`src/rtl/logicnets_argmax_decoder.sv`:
```
// Argmax output stage for a LogicNets classifier. It captures the final-layer
// vector and scans the class scores one per cycle. It returns the winning
// class over a valid/ready handshake and counts the results handed off.
module logicnets_argmax_decoder #(
    parameter int unsigned NUM_CLASSES = 4,
    parameter int unsigned SCORE_BITS  = 3,
    parameter int unsigned IDX_BITS    = 2,
    parameter int unsigned CNT_BITS    = 16
) (
    input  logic                              clk,
    input  logic                              rst,
    input  logic                              in_valid,
    output logic                              in_ready,
    input  logic [NUM_CLASSES*SCORE_BITS-1:0] in_data,
    output logic                              out_valid,
    input  logic                              out_ready,
    output logic [IDX_BITS-1:0]               out_class,
    output logic [SCORE_BITS-1:0]             out_score,
    output logic [CNT_BITS-1:0]               out_count
);

    localparam int unsigned DATA_W = NUM_CLASSES * SCORE_BITS;

    typedef enum logic [1:0] {
        IDLE = 2'd0,
        SCAN = 2'd1,
        OUT  = 2'd2
    } state_t;

    state_t                state;
    state_t                state_nxt;

    logic [DATA_W-1:0]     data_q;
    logic [IDX_BITS-1:0]   scan_idx;
    logic [IDX_BITS-1:0]   best_idx;
    logic [SCORE_BITS-1:0] best_score;

    logic [SCORE_BITS-1:0] cur_score;
    logic                  cur_gt;
    logic                  scan_last;
    logic [IDX_BITS-1:0]   best_idx_nxt;
    logic [SCORE_BITS-1:0] best_score_nxt;

    // State register
    always_ff @(posedge clk) begin
        if (rst) begin
            state <= IDLE;
        end else begin
            state <= state_nxt;
        end
    end

    // Next-state logic
    always_comb begin
        state_nxt = state;
        case (state)
            IDLE:    if (in_valid)  state_nxt = SCAN;
            SCAN:    if (scan_last) state_nxt = OUT;
            OUT:     if (out_ready) state_nxt = IDLE;
            default: state_nxt = IDLE;
        endcase
    end

    // Handshake flags decoded from state only
    always_comb begin
        in_ready  = 1'b0;
        out_valid = 1'b0;
        case (state)
            IDLE:    in_ready  = 1'b1;
            OUT:     out_valid = 1'b1;
            default: ;
        endcase
    end

    // Select the score under inspection and fold it into the running best
    always_comb begin
        cur_score = '0;
        for (int unsigned k = 0; k < NUM_CLASSES; k++) begin
            if (scan_idx == IDX_BITS'(k)) begin
                cur_score = data_q[k*SCORE_BITS +: SCORE_BITS];
            end
        end
        // Strictly greater only, so a tie keeps the lower index
        cur_gt         = cur_score > best_score;
        best_idx_nxt   = cur_gt ? scan_idx  : best_idx;
        best_score_nxt = cur_gt ? cur_score : best_score;
        scan_last      = scan_idx == IDX_BITS'(NUM_CLASSES - 1);
    end

    // Capture, scan and result registers; reset discards any work in flight
    always_ff @(posedge clk) begin
        if (rst) begin
            data_q     <= '0;
            scan_idx   <= '0;
            best_idx   <= '0;
            best_score <= '0;
            out_class  <= '0;
            out_score  <= '0;
            out_count  <= '0;
        end else begin
            case (state)
                IDLE: begin
                    if (in_valid) begin
                        data_q     <= in_data;
                        best_idx   <= '0;
                        best_score <= in_data[SCORE_BITS-1:0];
                        scan_idx   <= IDX_BITS'(1);
                    end
                end
                SCAN: begin
                    best_idx   <= best_idx_nxt;
                    best_score <= best_score_nxt;
                    if (scan_last) begin
                        out_class <= best_idx_nxt;
                        out_score <= best_score_nxt;
                    end else begin
                        scan_idx <= scan_idx + IDX_BITS'(1);
                    end
                end
                OUT: begin
                    if (out_ready) begin
                        out_count <= out_count + CNT_BITS'(1);
                    end
                end
                default: ;
            endcase
        end
    end

endmodule

```
`config.mk`:
```
export PLATFORM = ihp-sg13g2
export DESIGN_NAME = logicnets_argmax_decoder
export DESIGN_NICKNAME = d
export VERILOG_FILES = /design/src/rtl/logicnets_argmax_decoder.sv
export SDC_FILE = /design/constraint.sdc
export NUM_CORES = 1
export LEC_CHECK = 0
export ABC_AREA = 1
export BUFFER_PORTS_ARGS = -buffer_cell sg13g2_buf_2
export CAP_MARGIN = 40
export CORE_ASPECT_RATIO = 0.9
export CORE_UTILIZATION = 30
export CTS_CLUSTER_DIAMETER = 120
export DETAILED_ROUTE_END_ITERATION = 16
export PLACE_DENSITY_LB_ADDON = 0.12
export SYNTH_ARGS = -nofsm -noshare
export SYNTH_HDL_FRONTEND = slang
export SYNTH_SLANG_ARGS = --single-unit
```
`constraint.sdc`:
```
create_clock -name clk -period 1.7 [get_ports clk]
set_input_delay 0.34 -clock clk [delete_from_list [all_inputs] [get_ports clk]]
set_output_delay 0.34 -clock clk [all_outputs]
set_load 0.005 [all_outputs]
```
==> impl_metrics.toml, run 1 <==
[floorplan]
start_util = 0.311
tapCellCount = 0
core-area_um2 = 11900
die_w_um = 152
fp-row-count = 27
die-height_um = 140
io_pins = 39
dieArea_um2 = 21300

[clock_tree]
numCtsBuffers = 9
worstSkewPairLatency_ps = 230
root_buffer = "buf_4"
cts.repair.resized = 0
h-tree-depth = 3
holdBufCountCts = 0
clock_sinks = 42
cts.clk_slew.worst_paths_ps = 40
cts_tree = "done"
post-cts-setup-buffer-count = 0
ctsLongestPathBuffers = 2

[global_route]
grt_pass1_wl_mm = 11.1
grt.busiest_layer = "Metal2"
overflow = 0
gr-usage-metal4 = 0
grt_pass1_vias = 1793
antenna_found_initial = 0
grt_use_metal2 = 0.111
grt_usage = 0.0469
grt_max_degree = 9
metal3_usage = 0.0806

[hold_path]
hold_start = "rst"
hp-class = "in -> reg"

[routing]
drc = 0
via_count = 1713
viasPerCell = 4.95
drt_first_pass_iters = 4
wl_metal3_mm = 3.12
wl_mm = 6.81
metal4WireLength_um = 15
drt-initial-drc-count = 76
drt-wirelength-per-cell_um = 19.7
ant_nets = 0
wirelength_metal2_mm = 3.68

[placed_design]
dp_cells = 331
port_buffers = 38
globalplace.congestion = 0.499
dp_hpwl_mm = 5.41
dpl_cell_area_um2 = 4370

[critical_path]
crit_type = "reg -> reg"
critPathLaunchType = "flip-flop"
required_ps = 1810
critPathLaunch = "state[0]"
worstPathMaxFanout = 5
worstPathArrival_ps = 1580
crit_path_top_delay_cell = "dfrbpq_1"
r2r_slack_ps = 230
cp_cell_sequence = "inv_4, nand3_1, nor2_2, nand4_1, nor3_2, nand4_1, nor3_2, and2_1, nor2_1, nor2_2"
crit_path_end_kind = "flip-flop"
rr_startpoint = "state[0]"
max_stage_delay_ps = 220

[synthesis]
yosys.area.top_type = "dfrbpq_1"
yosys_warnings = 1
synth_most_common_cell = "dfrbpq_1"
synthCells = 245
ys_ff_latch = 42
postSynthAreaPerCell_um2 = 15.0
yosysTopAreaCellShare = 0.559
yosysSeqAreaShare = 0.559
synth_area_leaders = "dfrbpq_1 (56%), a21oi_1 (7.1%), nor2_1 (6.3%)"
synthTopCellsByCount = "dfrbpq_1 (42), inv_1 (35), nor2_1 (32)"
synth_cell_types = 20
ys.flop_type = "dfrbpq_1"
syn-cell-area_um2 = 3680

[finish]
final_cells = 346
fin_area_um2 = 4540
nNetsFinal = 358
syn2layout_area_growth_pct = 23.4
drive_above_1_share = 0.159
n_antenna_cell = 0
postLayoutCoreUtil = 0.383

[status]
status = "completed"

[power_and_ir_drop]
ir_worst_vdd_mv = 3.27
p_leak_nw = 466
p_per_area_nw_per_um2 = 438

[sta]
holdWs_ps = 285
final_hold_viol_count = 0
tns_ps = 0
fmax_mhz = 679
slew_headroom = 0.882
worstMarginPinSlew_ps = 297
fin_crit_sh = 0.866
drv_fanout = 0
period_minus_slack_ps = 1470
drv_slew = 0
setup_viol = 0
rsz0062_at_grt = "false"
clock_skew_ps = 7.67

[job]
drv_cap = 0
-- metrics by stage --
stage | power, W | worst slack (ps)
6_report | 0.00199 | 228
5_1_grt | 0.00208 | 32.2
4_1_cts | 0.00201 | 193
3_5_place_dp | 0.00157 | 39.0
3_3_place_gp | 0.00157 | 108
2_1_floorplan | 0.00152 | 213
-- state kept, by name, summed over array words and instances (netlist names) --
name,flops
best_idx,2
best_score,3
data_q,12
out_class,2
out_count,16
out_score,3
scan_idx,2
state,2
-- layout by cell type (no fill, tap or decap), drive strengths merged --
cell    synthesis  layout
nor2           34      34
o21ai          25      25
nand3           6       6
inv            36      42
nor2b           4       4
and2            3       3
nand2          31      31
nor3           17      17
nand4           2       2
a22oi           2       2
buf             6      60
dfrbpq         42      42
a21oi          29      29
tiehi           1      42
nand2b          7       7
-- routing by layer --
metal   vias to the layer above  part of all wire
Metal5                        -                 0
Metal3                        8              0.46
Metal2                      725              0.54
Metal4                        0            0.0022
Metal1                      980                 -
-- power by group --
| group | switching (W) | total, W | internal [W] |
|---|---|---|---|
| clock | 0.000232 | 0.000438 | 0.000205 |
| combinational | 0.000104 | 0.000158 | 0.0000541 |
| sequential | 0.0000136 | 0.00139 | 0.00138 |
| total | 0.000350 | 0.00199 | 0.00164 |
-- path summary, 6_finish.rpt --
check                                     end  depth (start not counted)
worst min register to register      data_q[1]                          2
worst min-delay path             out_count[4]                          2
worst max register to register  out_count[14]                         10
worst max-delay path            out_count[14]                         10
-- cell type report --
| type | instances | area, µm² |
|---|---|---|
| fillers | 797 | 7310 |
| multi-input cells | 160 | 1380 |
| clock inverters | 6 | 32.7 |
| flip-flops and latches | 42 | 2060 |
| tie cells | 42 | 305 |
| inverters | 36 | 201 |
| repair buffers | 51 | 439 |
| clock buffers | 9 | 131 |
-- critical path: cells and delay by family (launching register included) --
family / cells / cell delay, ps
flops: 1 / 220
simple gates: 9 / 1100
buf+inv: 1 / 40
-- logic make-up after synthesis --
group | synth area share
compound gates | 0.139
flops | 0.559
simple gates | 0.234
other cells | 0.00197
buf+inv | 0.0665
Power figures use the tool's default switching activity.
==> run 2: changes to the inputs <==
--- a/config.mk
+++ b/config.mk
@@ -5,7 +5,6 @@
 export SDC_FILE = /design/constraint.sdc
 export NUM_CORES = 1
 export LEC_CHECK = 0
-export ABC_AREA = 1
 export BUFFER_PORTS_ARGS = -buffer_cell sg13g2_buf_2
 export CAP_MARGIN = 40
 export CORE_ASPECT_RATIO = 0.9
==> impl_metrics.toml, run 2 <==
[finish]
reg_top3 = "out_count: 16 flops, data_q: 12 flops"
registers.top_by_ff_count = "out_count"
postLayoutCoreUtil = 0.367
drive_above_1_share = 0.161
largest_reg_flops = 16
layout_common_cells = "nand2_1 (42), dfrbpq_1 (42), tiehi (42)"
n_antenna_cell = 0
nNetsFinal = 335
syn2layout_area_growth_pct = 19.4

[clock_tree]
holdBufCountCts = 0
ctsLongestPathBuffers = 2
cts.clk_slew.worst_paths_ps = 50
root_buffer = "buf_4"
numCtsBuffers = 9
worstSkewPairLatency_ps = 240
h-tree-depth = 3
cts.repair.resized = 0
cts_tree = "done"
clock_sinks = 42
post-cts-setup-buffer-count = 0

[critical_path]
worstPathMaxFanout = 6
crit_path_end_kind = "flip-flop"
crit_type = "reg -> reg"
critPathLaunchType = "flip-flop"
worstPathArrival_ps = 1500
required_ps = 1810

[global_route]
grt_max_degree = 9
grt_pass1_vias = 1832
antenna_found_initial = 0
grt_pass1_wl_mm = 11.1
overflow = 0
grt_usage = 0.0451

[power_and_ir_drop]
totalPowerFinal_w = 0.00198
p_per_area_nw_per_um2 = 424
clockPowerShare = 0.225
swShare = 0.172
p_sw_w = 0.000341
comb_power_share = 0.074
p_leak_nw = 513
p_seq_frac = 0.701
p_int_w = 0.00164
ir_worst_vdd_mv = 2.78

[floorplan]
io_pins = 39
dieArea_um2 = 22200
die_w_um = 155
die-height_um = 143
start_util = 0.308
fp-row-count = 28
tapCellCount = 0
core-area_um2 = 12700

[routing]
drt-wirelength-per-cell_um = 20.9
wirelength_metal2_mm = 3.44
drt_first_pass_iters = 4
via_count = 1683
metal4WireLength_um = 40
wl_metal3_mm = 3.26
ant_nets = 0
drc = 0
drt-initial-drc-count = 99
wl_mm = 6.74
viasPerCell = 5.21

[synthesis]
yosysSeqAreaShare = 0.527
synthCells = 228
yosysTopAreaCellShare = 0.527
synthTopCellsByCount = "dfrbpq_1 (42), nand2_1 (42), a21oi_1 (25)"
synth_area_leaders = "dfrbpq_1 (53%), nand2_1 (7.8%), a21oi_1 (5.8%)"
yosys_warnings = 1
synth_cell_types = 34
ys_ff_latch = 42
postSynthAreaPerCell_um2 = 17.1
ys.flop_type = "dfrbpq_1"
syn-cell-area_um2 = 3910
yosys.area.top_type = "dfrbpq_1"

[sta]
fin_crit_sh = 0.819
rsz0062_at_grt = "false"
clock_skew_ps = 6.86
drv_slew = 0
final_hold_viol_count = 0
tns_ps = 0
slew_headroom = 0.888
fmax_mhz = 719
drv_fanout = 0
holdWs_ps = 253
setup_viol = 0
period_minus_slack_ps = 1390
worstMarginPinSlew_ps = 280

[placed_design]
globalplace.congestion = 0.487
port_buffers = 38
dp_hpwl_mm = 5.23

[job]
drv_cap = 0

[hold_path]
hp-class = "in -> reg"

[status]
status = "completed"
[run 2: cell count changes after synthesis, moves of 3 or more]
cell / previous run / this run
inv_1: 35 / 9
nor3_1: 15 / 2
nand2_1: 30 / 42
xor2_1: 0 / 12
o21ai_1: 25 / 15
nor2_1: 32 / 23
a21oi_1: 29 / 25
xnor2_1: 0 / 4
a221oi_1: 0 / 3
and4_1: 0 / 3
mux2_1: 0 / 3
mux4_1: 0 / 3
nand3_1: 6 / 3
[run 2: area by class of cell]
cell class / count / area, µm²
Fill cell: 846 / 8040
Clock buffer: 9 / 131
Inverter: 10 / 56.2
Sequential cell: 42 / 2060
Tie cell: 42 / 305
Timing Repair Buffer: 49 / 425
Multi-Input combinational cell: 165 / 1660
Clock inverter: 6 / 32.7
[run 2: path summary, 6_finish.rpt]
kind,startpoint,to,slack (ps),cells past startpoint
setup / recovery,scan_idx[0],best_idx[1],310,6
hold / removal,rst,out_count[8],250,2
setup reg to reg,scan_idx[0],best_idx[1],310,6
hold reg to reg,out_score[0],out_score[0],300,2
[run 2: metrics by stage]
| step | instances | area (µm²) | setup slack [ps] |
|---|---|---|---|
| 6_report | 323 | 4660 | 309 |
| 5_1_grt | 323 | 4660 | 174 |
| 4_1_cts | 323 | 4660 | 304 |
| 3_5_place_dp | 308 | 4500 | 244 |
| 3_3_place_gp | 308 | 4500 | 275 |
| 2_1_floorplan | 269 | 4200 | 431 |
[run 2: worst max-delay path, stage by stage, from the launching register on]
cell and delay (ps):
dfrbpq_1 240, mux4_1 340, nand2_2 90, o21ai_1 70, o21ai_1 250, mux2_1 230
a21oi_2 60
[run 2: layer usage]
layer | global-route usage | vias up | share of wire
Metal5 | 0 | - | 0
Metal4 | 0 | 0 | 0.0059
Metal3 | 0.0767 | 12 | 0.48
Metal2 | 0.107 | 725 | 0.51
Metal1 | - | 946 | -
[run 2: cell families (layout without fill, tap and decap cells)]
kind of cell / Yosys count / after routing / share of synthesized area
AND/OR/NAND/NOR: 96 / 96 / 0.205
AO/OA/AOI/OAI: 47 / 47 / 0.117
flip-flops: 42 / 42 / 0.527
buffers and inverters: 20 / 74 / 0.0474
XOR/XNOR: 16 / 16 / 0.0595
multiplexers: 6 / 6 / 0.0432
other: 1 / 42 / 0.00186
[run 2: power groups by stage]
| stage | sequential, W | clock (W) | combinational [W] |
|---|---|---|---|
| 2_1_floorplan | 0.00140 | 0 | 0.000118 |
| 3_3_place_gp | 0.00141 | 0 | 0.000147 |
| 3_5_place_dp | 0.00141 | 0 | 0.000146 |
| 4_1_cts | 0.00139 | 0.000466 | 0.000147 |
| 5_1_grt | 0.00139 | 0.000504 | 0.000168 |
| 6_report | 0.00139 | 0.000444 | 0.000147 |
==> run 3: changes to the inputs <==
--- a/config.mk
+++ b/config.mk
@@ -5,6 +5,7 @@
 export SDC_FILE = /design/constraint.sdc
 export NUM_CORES = 1
 export LEC_CHECK = 0
+export ABC_AREA = 1
 export BUFFER_PORTS_ARGS = -buffer_cell sg13g2_buf_2
 export CAP_MARGIN = 40
 export CORE_ASPECT_RATIO = 0.9
==> constraint.sdc (replaced) <==
create_clock -name clk -period 1.3 [get_ports clk]
set_input_delay 0.26 -clock clk [delete_from_list [all_inputs] [get_ports clk]]
set_output_delay 0.26 -clock clk [all_outputs]
set_load 0.005 [all_outputs]
==> impl_metrics.toml, run 3 (synthesis gave the netlist of run 1 again) <==
[finish]
n_antenna_cell = 0
drive_above_1_share = 0.243
nNetsFinal = 424
reg_top3 = "out_count: 16 flops, data_q: 12 flops"
final_common_cell = "buf_1"
postLayoutCoreUtil = 0.439
layout_common_cells = "buf_1 (71), buf_2 (45), tiehi (42)"
fill_cells = 763
largest_reg_flops = 16
registers.top_by_ff_count = "out_count"
syn2layout_area_growth_pct = 41.4

[routing]
metal4WireLength_um = 47
drt-initial-drc-count = 80
viasPerCell = 4.64
drt-wirelength-per-cell_um = 18.5
via_count = 1913
ant_nets = 0
wl_mm = 7.63
wl_metal3_mm = 3.30
drt_first_pass_iters = 4
topRoutingLayerUsed = "Metal4"
drc = 0
wirelength_metal2_mm = 4.28

[power_and_ir_drop]
p_sw_w = 0.000507
clockPowerShare = 0.213
p_per_area_nw_per_um2 = 523
p_seq_frac = 0.672
p_int_w = 0.00222
p_leak_nw = 434
swShare = 0.186
comb_power_share = 0.116
ir_worst_vdd_mv = 5.71

[clock_tree]
cts_tree = "done"
clock_sinks = 42
root_buffer = "buf_4"
holdBufCountCts = 0
numCtsBuffers = 9
ctsLongestPathBuffers = 2
cts.clk_slew.worst_paths_ps = 50
h-tree-depth = 3
worstSkewPairLatency_ps = 230

[global_route]
overflow = 0
grt_pass1_vias = 1952
grt_usage = 0.0506
grt_pass1_wl_mm = 12.0
antenna_found_initial = 0
grt_max_degree = 9

[floorplan]
die_w_um = 152
fp-row-count = 27
tapCellCount = 0
die-height_um = 140
io_pins = 39
core-area_um2 = 11900
start_util = 0.311
dieArea_um2 = 21300

[critical_path]
r2r_slack_ps = -70
r2r_cells = 10
cp_cell_sequence = "nand3_1, nor2_2, nand4_1, nor3_2, nand4_1, nor3_2, buf_1, nand2_2, nand2b_2, nor2b_1"
required_ps = 1410
crit_path_end_kind = "flip-flop"
max_stage_delay_ps = 190
crit_path_top_delay_cell = "dfrbpq_1"
worstPathMaxFanout = 5
critPathLaunchType = "flip-flop"
rr_startpoint = "out_count[2]"
crit_family = "simple AND/OR/NAND/NOR gates"
worstPathArrival_ps = 1490
path_buf_inv = 1
r2r_end = "out_count[15]"
crit_type = "reg -> reg"

[sta]
period_minus_slack_ps = 1370
tns_ps = -147
worstMarginPinSlew_ps = 224
fin_crit_sh = 1.06
final_hold_viol_count = 0
drv_fanout = 0
fmax_mhz = 727
rsz0062_at_grt = "true"
slew_headroom = 0.911
fin_ws_ps = -74.9
drv_slew = 0
clock_skew_ps = 8.31
holdWs_ps = 234
setup_viol = 4

[hold_path]
min_to = "data_q[10]"
whs_path_depth = 3
hold_start = "in_data[10]"
hp-class = "in -> reg"

[job]
drv_cap = 0

[status]
status = "finished with violations"
failed_checks = "negative setup slack"

[placed_design]
dp_hpwl_mm = 5.65
globalplace.congestion = 0.528
port_buffers = 38
dp_slack_ps = -196
run 3: cell count changes in the layout (fill, tap and decap cells not counted), sizes merged, moves of 4 or more:
cell,delta
nor3,+15
buf,+68
inv,+26
xor2,-12
xnor2,-4
nand2,-12
nor2,+11
o21ai,+10
run 3: timing repair:
item,in CTS,in global routing
pin swaps,9,14
gates resized for setup,18,29
setup endpoints to repair,8,22
setup buffers,33,10
run 3: worst max path at each step:
stage                       from             to  slack [ps]  cells past startpoint
detailed placement     out_ready  out_count[14]        -200                     10
floorplan              out_ready  out_count[14]        -110                      9
CTS                 out_count[2]  out_count[14]         -80                      9
global route            state[0]  out_count[15]        -210                     11
finish              out_count[2]  out_count[15]         -70                     10
global placement       out_ready  out_count[14]        -120                     10
run 3: cell type report:
type	instances	area, µm²	area share
Sequential cell	42	2060	0.396
Multi-Input combinational cell	160	1510	0.289
Timing Repair Buffer	117	947	0.182
Tie cell	42	305	0.0586
Inverter	36	220	0.0422
Clock buffer	9	131	0.0251
Clock inverter	6	32.7	0.00628
run 3: metrics by stage:
step / std cells / total power, W / instance area [µm²]
floorplan: 286 / 0.00198 / 3980
global placement: 362 / 0.00208 / 4600
detailed placement: 362 / 0.00208 / 4600
CTS: 409 / 0.00271 / 5070
global route: 412 / 0.00285 / 5200
finish: 412 / 0.00272 / 5200
run 3: worst reg2reg max path: stages, from the launching register on:
cell      delay (ps)
dfrbpq_1         190
nand3_1          130
nor2_2            90
nand4_1          150
nor3_2           110
nand4_1          160
nor3_2           150
buf_1            110
nand2_2           50
nand2b_2          30
nor2b_1           80
run 3: power by group through the flow:
stage	logic (W)	clock network (W)	registers, W
after floorplan	0.000141	0	0.00184
final	0.000315	0.000580	0.00183
after detailed placement	0.000237	0	0.00184
after global routing	0.000359	0.000667	0.00183
after CTS	0.000277	0.000614	0.00182
after global placement	0.000237	0	0.00184
run 3: routing by layer:
metal   vias to the layer above  GRT usage
Metal1                     1121          -
Metal2                      777      0.131
Metal3                       15     0.0784
Metal4                        0          0
Metal5                        -          0
